The PDK used here is ASAP7 with modified .lib files: the timing, capacitance and power values were changed, while the .lef, .gds and wire RC files are unchanged. All results below are for the modified .lib, and differ from what the original PDK gives.

$ cat src/rtl/rr_sel_arbiter.sv
// rr_sel_arbiter: two-channel round-robin arbiter feeding a one-beat output register with source select
module rr_sel_arbiter #(
    parameter int DATA_W = 8
) (
    input  logic              clk,
    input  logic              reset,
    input  logic              a_valid_i,
    input  logic [DATA_W-1:0] a_data_i,
    output logic              a_ready_o,
    input  logic              b_valid_i,
    input  logic [DATA_W-1:0] b_data_i,
    output logic              b_ready_o,
    output logic              y_valid_o,
    output logic [DATA_W-1:0] y_data_o,
    output logic              y_sel_o,
    input  logic              y_ready_i
);
    logic              y_valid_q, y_valid_d;
    logic [DATA_W-1:0] y_data_q, y_data_d;
    logic              y_sel_q, y_sel_d;
    logic              last_q, last_d;
    logic              can_accept, gnt_a, gnt_b, a_xfer, b_xfer;

    // Grant the lone requester, or the one opposite the last winner on contention; gate readies by reset
    always_comb begin
        can_accept = !y_valid_q || y_ready_i;
        gnt_a      = a_valid_i && (!b_valid_i || last_q);
        gnt_b      = b_valid_i && (!a_valid_i || !last_q);
        a_ready_o  = !reset && can_accept && gnt_a;
        b_ready_o  = !reset && can_accept && gnt_b;
        a_xfer     = a_valid_i && a_ready_o;
        b_xfer     = b_valid_i && b_ready_o;
    end

    // Load the transferred beat, drain when taken downstream, otherwise hold
    always_comb begin
        y_valid_d = a_xfer || b_xfer || (y_valid_q && !y_ready_i);
        y_data_d  = a_xfer ? a_data_i : b_xfer ? b_data_i : y_data_q;
        y_sel_d   = a_xfer ? 1'b0 : b_xfer ? 1'b1 : y_sel_q;
        last_d    = a_xfer ? 1'b0 : b_xfer ? 1'b1 : last_q;
    end

    // State registers; last_q resets to B so A wins the first contention
    always_ff @(posedge clk or posedge reset) begin
        if (reset) begin
            y_valid_q <= 1'b0;
            y_data_q  <= '0;
            y_sel_q   <= 1'b0;
            last_q    <= 1'b1;
        end else begin
            y_valid_q <= y_valid_d;
            y_data_q  <= y_data_d;
            y_sel_q   <= y_sel_d;
            last_q    <= last_d;
        end
    end

    assign y_valid_o = y_valid_q;
    assign y_data_o  = y_data_q;
    assign y_sel_o   = y_sel_q;
endmodule
$ cat config.mk
export PLATFORM = asap7
export DESIGN_NAME = rr_sel_arbiter
export DESIGN_NICKNAME = d
export VERILOG_FILES = /design/src/rtl/rr_sel_arbiter.sv
export SDC_FILE = /design/constraint.sdc
export NUM_CORES = 1
export LEC_CHECK = 0
export ABC_AREA = 1
export BC_NLDM_LIB_FILES = /design/modified/asap7sc7p5t_AO_RVT_FF_nldm_211120.lib /design/modified/asap7sc7p5t_INVBUF_RVT_FF_nldm_220122.lib /design/modified/asap7sc7p5t_OA_RVT_FF_nldm_211120.lib /design/modified/asap7sc7p5t_SIMPLE_RVT_FF_nldm_211120.lib /design/modified/asap7sc7p5t_SEQ_RVT_FF_nldm_220123.lib
export BUFFER_PORTS_ARGS = -buffer_cell BUFx2_ASAP7_75t_R
export CAP_MARGIN = 25
export CORE_MARGIN = 2
export CORE_UTILIZATION = 35
export CORNER = BC
export DETAILED_ROUTE_END_ITERATION = 10
export SLEW_MARGIN = 20
export SYNTH_ARGS = -nofsm -noshare
export SYNTH_HDL_FRONTEND = slang
export SYNTH_SLANG_ARGS = --single-unit
$ cat constraint.sdc
# times in ps, capacitances in fF
create_clock -name clk -period 510 [get_ports clk]
set_input_delay 102 -clock clk [delete_from_list [all_inputs] [get_ports clk]]
set_output_delay 102 -clock clk [all_outputs]
set_load 0.5 [all_outputs]
$ cat asap7_excerpts/config.mk
# Excerpt of asap7/config.mk
# The design's config.mk overrides what is set with ?=.
export DONT_USE_CELLS          = *x1p*_ASAP7* *xp*_ASAP7*
export DONT_USE_CELLS          += SDF* ICG*
export IO_PLACER_H             ?= M4
export IO_PLACER_V             ?= M5
export MIN_ROUTING_LAYER       ?= M2
export MIN_CLK_ROUTING_LAYER   ?= M4
export MAX_ROUTING_LAYER       ?= M7
$ cat asap7_excerpts/tech.lef
# Excerpt of asap7/lef/asap7_tech_1x_201209.lef
LAYER M2
  TYPE ROUTING ;
  DIRECTION HORIZONTAL ;
  WIDTH 0.018 ;
  PITCH 0.045 0.036 ;
END M2
LAYER M3
  TYPE ROUTING ;
  DIRECTION VERTICAL ;
  PITCH 0.036 ;
  WIDTH 0.018 ;
END M3
LAYER M4
  TYPE ROUTING ;
  DIRECTION HORIZONTAL ;
  PITCH 0.048 ;
  WIDTH 0.024 ;
END M4
LAYER M5
  TYPE ROUTING ;
  DIRECTION VERTICAL ;
  PITCH 0.048 ;
  WIDTH 0.024 ;
END M5
LAYER M6
  TYPE ROUTING ;
  DIRECTION HORIZONTAL ;
  PITCH 0.064 ;
  WIDTH 0.032 ;
END M6
LAYER M7
  TYPE ROUTING ;
  DIRECTION VERTICAL ;
  PITCH 0.064 ;
  WIDTH 0.032 ;
  TYPE ROUTING ;
  DIRECTION VERTICAL ;
END M7
# Excerpt of asap7/lef/asap7sc7p5t_28_R_1x_220121a.lef
SITE asap7sc7p5t
  CLASS CORE ;
  SIZE 0.054 BY 0.270 ;
END asap7sc7p5t
$ cat asap7_excerpts/setRC.tcl
# Excerpt of asap7/setRC.tcl
# Resistance in kohm and capacitance in fF, per um of wire. Final timing uses extracted values instead.
set_layer_rc -layer M2 -resistance 4.62311E-02 -capacitance 1.84542E-01
set_layer_rc -layer M3 -resistance 3.63251E-02 -capacitance 1.53955E-01
set_layer_rc -layer M4 -resistance 2.03083E-02 -capacitance 1.89434E-01
set_layer_rc -layer M5 -resistance 1.93005E-02 -capacitance 1.71593E-01
set_layer_rc -layer M6 -resistance 1.18619E-02 -capacitance 1.76146E-01
set_layer_rc -layer M7 -resistance 1.25311E-02 -capacitance 1.47030E-01
set_wire_rc -signal -resistance 3.23151E-02 -capacitance 1.73323E-01
set_wire_rc -clock -resistance 5.13971E-02 -capacitance 1.44549E-01
$ cat asap7_excerpts/modified/cells.lib
/* modified .lib: these are not the original PDK's values */
/* An excerpt, not the whole library; the values are the modified ones that the flow read. Cells:
   for some kinds of gate, the type with the most instances after synthesis of run 1. It also covers
   part of the worst setup path after layout of run 1. Some of that path's arcs have their delay
   table, with only the index points near the path's slews and loads. The other tables are samples,
   cut to their first index points. Units and nominal conditions, the same in each file, are given
   once. Everything else is left out. */
/* /design/modified/asap7sc7p5t_INVBUF_RVT_FF_nldm_220122.lib (modified) */
library (asap7sc7p5t_INVBUF_RVT_FF_nldm_211120) {
  delay_model : table_lookup;
  capacitive_load_unit (1,ff);
  leakage_power_unit : "1pW";
  time_unit : "1ps";
  voltage_unit : "1V";
  nom_voltage : 0.77;
  lu_table_template (delay_template_7x7_x1) {
    variable_1 : input_net_transition;
    variable_2 : total_output_net_capacitance;
  }
  cell (BUFx2_ASAP7_75t_R) {
    area : 0.0729;
    pin (Y) {
      direction : output;
      function : "A";
      max_capacitance : 92.16;
      timing () {
        related_pin : "A";
        timing_sense : positive_unate;
        timing_type : combinational;
        cell_fall (delay_template_7x7_x1) {
          index_1 ("40, 80, 160, 320");
          index_2 ("1.44, 2.88, 5.76");
          values ( \
            "35.9736, 39.6634, 45.8148", \
            "46.3685, 50.3466, 56.6674", \
            "60.767, 65.1683, 72.0625", \
            "81.4222, 86.4596, 94.1174" \
          );
        }
      }
    }
    pin (A) {
      direction : input;
      capacitance : 0.600124;
    }
  }
  cell (BUFx6f_ASAP7_75t_R) {
    area : 0.1458;
    leakage_power () {
      value : 221.791;
    }
    pin (Y) {
      direction : output;
      function : "A";
      max_capacitance : 184.32;
    }
    pin (A) {
      direction : input;
      capacitance : 1.38649;
    }
  }
  cell (INVx1_ASAP7_75t_R) {
    area : 0.04374;
    leakage_power () {
      value : 17.6127;
    }
    pin (Y) {
      direction : output;
      function : "!A";
      max_capacitance : 46.08;
      timing () {
        related_pin : "A";
        timing_sense : negative_unate;
        timing_type : combinational;
        cell_rise (delay_template_7x7_x1) {
          index_1 ("5, 10, 20");
          index_2 ("0.72, 1.44, 2.88");
          values ( \
            "6.84692, 9.45037, 14.5483", \
            "8.79538, 11.6673, 16.7423", \
            "11.5528, 15.3676, 21.3788" \
          );
        }
      }
    }
    pin (A) {
      direction : input;
      capacitance : 0.711065;
    }
  }
}
/* /design/modified/asap7sc7p5t_OA_RVT_FF_nldm_211120.lib (modified) */
library (asap7sc7p5t_OA_RVT_FF_nldm_211120) {
  lu_table_template (delay_template_7x7_x1) {
    variable_1 : input_net_transition;
    variable_2 : total_output_net_capacitance;
  }
  power_lut_template (power_template_7x7_x1) {
    variable_1 : input_transition_time;
    variable_2 : total_output_net_capacitance;
  }
  cell (OAI21x1_ASAP7_75t_R) {
    area : 0.11664;
    leakage_power () {
      value : 52.1975;
    }
    pin (Y) {
      direction : output;
      function : "(!A1 * !A2) + (!B)";
      max_capacitance : 46.08;
      timing () {
        related_pin : "A1";
        timing_sense : negative_unate;
        timing_type : combinational;
        cell_rise (delay_template_7x7_x1) {
          index_1 ("40, 80, 160");
          index_2 ("2.88, 5.76, 11.52");
          values ( \
            "37.3591, 51.2479, 74.7777", \
            "49.1156, 66.9567, 94.9502", \
            "65.4222, 88.7838, 125.78" \
          );
        }
      }
      internal_power () {
        related_pin : "B";
        when : "(!A1 * A2)";
        rise_power (power_template_7x7_x1) {
          index_1 ("5, 10");
          index_2 ("0.72, 1.44");
          values ( \
            "0.399015, 0.40673", \
            "0.389771, 0.394427" \
          );
        }
      }
    }
    pin (A1) {
      direction : input;
      capacitance : 1.20203;
    }
    pin (A2) {
      direction : input;
      capacitance : 1.04655;
    }
    pin (B) {
      direction : input;
      capacitance : 1.33752;
    }
  }
}
/* /design/modified/asap7sc7p5t_SIMPLE_RVT_FF_nldm_211120.lib (modified) */
library (asap7sc7p5t_SIMPLE_RVT_FF_nldm_250407) {
  lu_table_template (delay_template_7x7) {
    variable_1 : input_net_transition;
    variable_2 : total_output_net_capacitance;
  }
  power_lut_template (power_template_7x7) {
    variable_1 : input_transition_time;
    variable_2 : total_output_net_capacitance;
  }
  cell (NOR2x1_ASAP7_75t_R) {
    area : 0.08748;
    cell_leakage_power : 24.7714;
    leakage_power () {
      value : 24.7714;
    }
    pin (Y) {
      direction : output;
      function : "(!A * !B)";
      max_capacitance : 46.08;
      timing () {
        related_pin : "A";
        timing_sense : negative_unate;
        timing_type : combinational;
        cell_fall (delay_template_7x7) {
          index_1 ("80, 160");
          index_2 ("5.76, 11.52");
          values ( \
            "52.072, 74.3724", \
            "68.3796, 97.7116" \
          );
        }
      }
      internal_power () {
        related_pin : "B";
        rise_power (power_template_7x7) {
          index_1 ("5, 10");
          index_2 ("0.72, 1.44");
          values ( \
            "0.606088, 0.620095", \
            "0.590515, 0.602131" \
          );
        }
      }
    }
    pin (A) {
      direction : input;
      capacitance : 1.22017;
    }
    pin (B) {
      direction : input;
      capacitance : 1.23669;
    }
  }
  cell (OR3x1_ASAP7_75t_R) {
    area : 0.08748;
    cell_leakage_power : 37.8595;
    leakage_power () {
      value : 37.8595;
    }
    pin (Y) {
      direction : output;
      function : "(A) + (B) + (C)";
      max_capacitance : 46.08;
      timing () {
        related_pin : "A";
        timing_sense : positive_unate;
        timing_type : combinational;
        cell_rise (delay_template_7x7) {
          index_1 ("5, 10");
          index_2 ("0.72, 1.44, 2.88");
          values ( \
            "11.1838, 13.514, 17.8817", \
            "12.7593, 15.0924, 19.4685" \
          );
        }
      }
    }
    pin (A) {
      direction : input;
      capacitance : 0.62101;
    }
    pin (B) {
      direction : input;
      capacitance : 0.582528;
    }
    pin (C) {
      direction : input;
      capacitance : 0.613955;
    }
  }
  cell (TIEHIx1_ASAP7_75t_R) {
    area : 0.04374;
    cell_leakage_power : 0.830252;
    leakage_power () {
      value : 0.830252;
    }
    pin (H) {
      direction : output;
      function : "1";
    }
  }
}
/* /design/modified/asap7sc7p5t_SEQ_RVT_FF_nldm_220123.lib (modified) */
library (asap7sc7p5t_SEQ_RVT_FF_nldm_220123) {
  lu_table_template (delay_template_7x7) {
    variable_1 : input_net_transition;
    variable_2 : total_output_net_capacitance;
  }
  power_lut_template (passive_power_template_7x1) {
    variable_1 : input_transition_time;
  }
  cell (DFFASRHQNx1_ASAP7_75t_R) {
    area : 0.37908;
    leakage_power () {
      value : 95.3355;
    }
    pin (QN) {
      direction : output;
      function : "IQN";
      max_capacitance : 46.08;
      timing () {
        related_pin : "CLK";
        timing_sense : non_unate;
        timing_type : rising_edge;
        cell_fall (delay_template_7x7) {
          index_1 ("20, 40");
          index_2 ("2.88, 5.76, 11.52");
          values ( \
            "94.5333, 112.35, 141.086", \
            "102.188, 120.019, 148.772" \
          );
        }
      }
    }
    pin (CLK) {
      direction : input;
      capacitance : 0.508184;
      internal_power () {
        when : "(!D * !RESETN * !SETN * !QN)";
        rise_power (passive_power_template_7x1) {
          index_1 ("5, 10");
          values ( \
            "0.43485, 0.428558" \
          );
        }
      }
    }
    pin (D) {
      direction : input;
      capacitance : 0.629663;
    }
    pin (RESETN) {
      direction : input;
      capacitance : 0.810938;
    }
    pin (SETN) {
      direction : input;
      capacitance : 1.1761;
    }
    ff (IQN,IQNN) {
      clear : "!SETN";
      clocked_on : "CLK";
      next_state : "!D";
      preset : "!RESETN";
    }
  }
}
# results with the modified .lib
=== Cells and area after synthesis of run 1, for the excerpt's cell types ===
{| class="wikitable"
|+ Cells by type
! cell type !! count !! total area (sq um)
|-
| INVx1 || 28 || 1.225
|-
| NOR2x1 || 17 || 1.487
|-
| OAI21x1 || 12 || 1.400
|-
| DFFASRHQNx1 || 11 || 4.170
|-
| OR3x1 || 8 || 0.700
|-
| BUFx6f || 3 || 0.437
|-
| TIEHIx1 || 1 || 0.044
|-
| other types (6) || 16 || 2.056
|-
| all cells || 96 || 11.518
|}

=== Worst setup path after layout of run 1, arc by arc ===
Extracted parasitics: loads include the wires, and delays are computed at the effective capacitance, not at the whole load.

* Path kind: register to output
* Launch clock arrival: 48.0 ps

{| class="wikitable"
|+ Arc by arc
! cell type !! timing arc !! transitions !! wire delay to the input (ps) !! input slew (ps) !! output load (fF) !! cell delay (ps)
|-
| DFFASRHQNx1 || CLK to QN || rise to fall || 0.0 || 23.8 || 3.39 || 99.0
|-
| OAI21x1 || A1 to Y || fall to rise || 0.4 || 55.6 || 9.20 || 72.2
|-
| NOR2x1 || A to Y || rise to fall || 0.2 || 107.6 || 10.42 || 76.8
|-
| BUFx2 || A to Y || fall to fall || 1.8 || 105.9 || 0.76 || 49.1
|}

* Data arrival time: 347.5 ps
* Data required time: 408.0 ps
* Slack: 60.5 ps

# results with the modified .lib
==> results.yml, run 1 <==
status:
  status: "complete, no violations"
timing:
  tns_ps: 0
  hold_viol_final: 0
  fmax_ghz: 2.22
  finalMaxSlewViolations: 0
  period_share_pct: 88.1
  period_needed_ps: 449
  tightest_slew_ps: 108
  skew_ps: 2.61
  report.final.setup_viol: 0
  grt_setup_unrepaired: "no"
  maxSlewHeadroom_pct: 66.4
synthesis:
  ys_seq_area_share_pct: 36.2
  ys_ff_latch: 11
  synth_cell_type_count: 13
  synthCells: 96
  yosysWarningCount: 1
  netlist_area_um2: 11.5
  avgSynthCellArea_um2: 0.120
clock_tree:
  numCtsBuffers: 3
  cts_tree: "built"
  cts_sinks: 11
  clk_path_buf_depth: 2
  cts_setup_buffers: 0
  cts_root_buf: "BUFx2"
  hold_buffers: 0
  cts.clk_slew.worst_paths_ps: 24
  cts_resized: 0
  insertion_delay_ps: 48
  h-tree-depth: 1
placed_design:
  place.gp.congestion: 0.467
  port-buffer-count: 32
  dp_hpwl_um: 206
  dpl_cell_area_um2: 15.2
floorplanning:
  die_x_um: 9.74
  rows: 20
  core_area_um2: 30.6
  start_util_pct: 37.6
  die_area_um2: 94.8
  dieHeight_um: 9.74
  pin_count: 33
power_and_ir_drop:
  pwr-share-comb_pct: 41.3
  power.density_mw_per_mm2: 9120
  clock_power_share_pct: 14.7
  p_seq_share_pct: 44.1
  internal-power_mw: 0.0947
  p_sw_mw: 0.0465
  p_sw_share_pct: 33.0
  p_leak_nw: 4.09
  worst_ir_drop_vdd_v: 0.00345
worst_setup_path:
  cp_top_family: "flip-flops"
  reg2reg_depth: 6
  crit_chain: "OAI21x1 > NOR2x1 > BUFx2"
  worst-path-stages: 3
  crit_path_max_fanout: 12
  cp-start-kind: "flip-flop"
  crit_type: "reg -> out"
  worst_path_largest_cell_delay_ps: 99
  slowest_stage: "DFFASRHQNx1"
  worstPathRequired_ps: 408
  path_buf_inv: 1
  cp.arrival_ps: 348
  end_kind: "output pin"
route:
  ant_nets: 0
  num_vias: 847
  m2_length_um: 78
  drc: 0
  m3_length_um: 118
  routed_wl_um: 230
  via_per_inst: 4.68
  drt-initial-drc-count: 15
  wl_m4_um: 14
  wl_per_cell_um: 1.27
  firstDrtPassIters: 2
final_layout:
  post-route-cell-area_um2: 15.5
  final_nets: 163
  areaGrowthSynthToFinish_pct: 34.4
  diodes: 0
  layout-drive-gt1-share_pct: 32.6
global_route:
  grt_pass1_wl_um: 395
  overflow: 0
  grt_max_degree: 13
  grt_pass1_vias: 885
  grt_use_total_pct: 3.20
run:
  cap_violations: 0
min_path:
  min_path_type: "in -> async"
[power groups by stage]
stage                     logic (mW)  clock network [mW]  registers, mW
after floorplan               0.0433                   0         0.0626
final                         0.0583              0.0207         0.0623
after global routing          0.0626              0.0218         0.0630
after global placement        0.0592                   0         0.0635
after detailed placement      0.0595                   0         0.0637
after CTS                     0.0596              0.0210         0.0624
[cells in the mapped netlist, drive strengths merged]
cell / instances / area, um^2
BUF: 4 / 0.525
DFFASRHQN: 11 / 4.17
INV: 31 / 1.41
NOR2: 19 / 1.78
NOR3: 8 / 1.28
OA21: 2 / 0.204
OAI21: 12 / 1.40
OR3: 8 / 0.700
TIEHI: 1 / 0.0437
[path summary, 6_finish.rpt]
check	slack, ps	to	from
setup / recovery	61	b_ready_o	y_valid_o$_DFF_PP0_
hold / removal	44	y_sel_o$_DFFE_PP0P_	reset
setup reg to reg	147	y_data_o[3]$_DFFE_PP0P_	y_valid_o$_DFF_PP0_
hold reg to reg	79	y_data_o[0]$_DFFE_PP0P_	y_data_o[0]$_DFFE_PP0P_
max in group asynchronous	422	last_q$_DFFE_PP1P_	reset
min in group clk	60	y_valid_o$_DFF_PP0_	y_ready_i
[cell type report]
class,count,area [um^2]
Fill cell,184,15.1
Clock buffer,4,0.292
Inverter,31,1.41
Timing Repair Buffer,35,2.60
Tie cell,11,0.481
Sequential cell,11,4.17
Multi-Input combinational cell,49,5.37
Tap cell,40,1.17
[cell usage in the layout (no fill, tap or decap)]
| master | count |
|---|---|
| BUFx2 | 36 |
| OA21x2 | 2 |
| DFFASRHQNx1 | 11 |
| NOR2x2 | 2 |
| TIEHIx1 | 11 |
| INVx2 | 2 |
| OAI21x1 | 12 |
| NOR3x1 | 8 |
| NOR2x1 | 17 |
| INVx3 | 1 |
| INVx1 | 28 |
| OR3x1 | 8 |
| BUFx3 | 3 |
[worst register-to-register path, stage delays in order (launching register included)]
cell         delay, ps
DFFASRHQNx1         99
OAI21x1             73
NOR2x2              59
BUFx3               57
NOR2x1              19
NOR2x1              14
OAI21x1             17
[through the flow]
step | util [%] | total power, mW | setup slack (ps) | hold slack, ps | instances
after floorplan | - | 0.106 | 159 | 77.0 | 106
after global placement | 49.6 | 0.123 | 97.0 | 79.9 | 177
after detailed placement | 49.6 | 0.123 | 94.7 | 79.8 | 177
after CTS | 50.6 | 0.143 | 58.0 | 44.3 | 181
after global routing | 50.6 | 0.147 | 47.2 | 45.0 | 181
final | 50.6 | 0.141 | 60.5 | 44.4 | 181
[flip-flops by register name, summed over array words and instances (netlist names)]
register and flops:
last_q 1, y_sel_o 1, y_valid_o 1, y_data_o 8
[layer usage]
metal  vias up  track usage (%)  share of wire (%)
M1         360                -                  -
M2         421             5.81                 34
M3          45             6.52                 51
M4          21            0.874                6.1
M5           0             2.40                8.7
M6           0                0                  0
M7           -                0                  0
[logic make-up (layout without fill, tap and decap cells)]
kind of cell,Yosys count,after routing,share of synthesized area [%]
compound gates,14,14,13.9
buf+inv,35,70,16.8
flops,11,11,36.2
other cells,1,11,0.380
simple gates,35,35,32.7
Power figures use the tool's default switching activity.
==> run 2: changes to the inputs <==
--- a/config.mk
+++ b/config.mk
@@ -10,9 +10,10 @@
 export BUFFER_PORTS_ARGS = -buffer_cell BUFx2_ASAP7_75t_R
 export CAP_MARGIN = 25
 export CORE_MARGIN = 2
-export CORE_UTILIZATION = 35
+export CORE_UTILIZATION = 40
 export CORNER = BC
 export DETAILED_ROUTE_END_ITERATION = 10
+export PLACE_DENSITY = 0.67
 export SLEW_MARGIN = 20
 export SYNTH_ARGS = -nofsm -noshare
 export SYNTH_HDL_FRONTEND = slang
# results with the modified .lib
==> run 2 against run 1 <==
  * Cell count decreased by 1.7%
  * Highest routed layer unchanged
  * Non-clock buffer count shrank 1
  * Sequential share of layout area increased by 0.26 points
==> results.yml, run 2 (synthesis gave the netlist of run 1 again) <==
status:
  status: "complete, no violations"
power_and_ir_drop:
  worst_ir_drop_vdd_v: 0.00327
  p_leak_nw: 4.03
  power.density_mw_per_mm2: 9210
route:
  ant_nets: 0
  wl_m4_um: 17
  m3_length_um: 104
  wl_per_cell_um: 1.25
  m2_length_um: 75
  drc: 0
  highest_layer: "M5"
  drt-initial-drc-count: 16
  via_per_inst: 4.65
  routed_wl_um: 223
  firstDrtPassIters: 3
  num_vias: 828
final_layout:
  mostFrequentLayoutCells: "BUFx2, INVx1, NOR2x1"
  largest_register_ffs: 8
  fill_cells: 164
  layout-drive-gt1-share_pct: 32.1
  final_common_cell: "BUFx2"
  areaGrowthSynthToFinish_pct: 33.2
  diodes: 0
  final_nets: 162
  seq_area_um2: 4.17
  multi_input_area_um2: 5.37
  final_core_util_pct: 56.5
global_route:
  grt_use_total_pct: 3.29
  grt_pass1_wl_um: 364
  grt_pass1_vias: 820
  overflow: 0
  grt_max_degree: 20
min_path:
  min_path_type: "in -> async"
worst_setup_path:
  cp.arrival_ps: 348
  r2r-end: "y_valid_o$_DFF_PP0_"
  cp-start-kind: "flip-flop"
  slowest_stage: "DFFASRHQNx1"
  r2r_setup_slack_ps: 167
  worst_path_largest_cell_delay_ps: 98
  crit_type: "reg -> out"
  path_buf_inv: 1
  end_kind: "output pin"
  crit_chain: "OAI21x1 > NOR2x2 > BUFx2"
  r2r_start: "y_valid_o$_DFF_PP0_"
  reg2reg_depth: 4
  worstPathRequired_ps: 408
  cp_top_family: "flip-flops"
  worst-path-stages: 3
  worstSetupStartpoint: "y_valid_o$_DFF_PP0_"
  critical_path.endpoint: "a_ready_o"
  crit_path_max_fanout: 19
timing:
  tightest_slew_ps: 109
  maxSlewHeadroom_pct: 66.0
  fmax_ghz: 2.22
  grt_setup_unrepaired: "no"
  period_needed_ps: 450
  tns_ps: 0
  finalMaxSlewViolations: 0
  report.final.setup_viol: 0
  period_share_pct: 88.2
  hold_viol_final: 0
  skew_ps: 2.24
floorplanning:
  dieHeight_um: 9.37
  start_util_pct: 42.4
  die_area_um2: 87.7
  rows: 19
  core_area_um2: 27.1
  die_x_um: 9.37
  pin_count: 33
run:
  cap_violations: 0
clock_tree:
  cts_setup_buffers: 0
  clk_path_buf_depth: 2
  numCtsBuffers: 3
  hold_buffers: 0
  cts.clk_slew.worst_paths_ps: 23
  cts_root_buf: "BUFx2"
  cts_tree: "built"
  h-tree-depth: 1
  cts_resized: 0
  cts_sinks: 11
  insertion_delay_ps: 48
placed_design:
  dp_hpwl_um: 200
  port-buffer-count: 32
  place.gp.congestion: 0.467
run 2: cell types whose count changed in the layout (fill, tap and decap cells not counted), sizes merged:
cell	change
BUF	-1
run 2: power breakdown:
part / total (mW) / switching [mW] / internal [mW]
combinational: 0.0584 / 0.0294 / 0.0290
sequential: 0.0622 / 0.00642 / 0.0558
clock: 0.0207 / 0.0108 / 0.00988
run 2: layer usage:
layer | track usage (%) | vias up
M5 | 2.95 | 0
M4 | 1.34 | 21
M7 | 0 | -
M2 | 5.49 | 412
M3 | 6.44 | 37
M1 | - | 358
M6 | 0 | 0
run 2: per-stage QoR:
stage               hold slack [ps]  power, mW  cells  cell area (um^2)  worst slack (ps)
finish                         45.6      0.141    178              15.3              60.0
global route                   43.4      0.147    178              15.3              46.7
CTS                            44.8      0.143    178              15.3              57.4
detailed placement             79.1      0.123    174              15.0              93.0
global placement               79.3      0.122    174              15.0              96.6
floorplan                      77.0      0.106    106              12.0               159
run 2: worst min-delay path by stage:
stage                             from                      end  cells after the start  slack (ps)
3_3_place_gp   y_data_o[1]$_DFFE_PP0P_  y_data_o[1]$_DFFE_PP0P_                      2          79
6_report                         reset  y_data_o[3]$_DFFE_PP0P_                      2          46
4_1_cts                          reset      y_sel_o$_DFFE_PP0P_                      2          45
2_1_floorplan  y_data_o[0]$_DFFE_PP0P_  y_data_o[0]$_DFFE_PP0P_                      2          77
3_5_place_dp   y_data_o[1]$_DFFE_PP0P_  y_data_o[1]$_DFFE_PP0P_                      2          79
5_1_grt                          reset      y_sel_o$_DFFE_PP0P_                      2          43
run 2: final cells by class:
| class | instances | share of cell area, % |
|---|---|---|
| Tie cell | 11 | 3.14 |
| Timing Repair Buffer | 34 | 16.3 |
| Clock buffer | 4 | 1.90 |
| Sequential cell | 11 | 27.2 |
| Multi-Input combinational cell | 49 | 35.0 |
| Inverter | 31 | 9.22 |
| Tap cell | 38 | 7.22 |
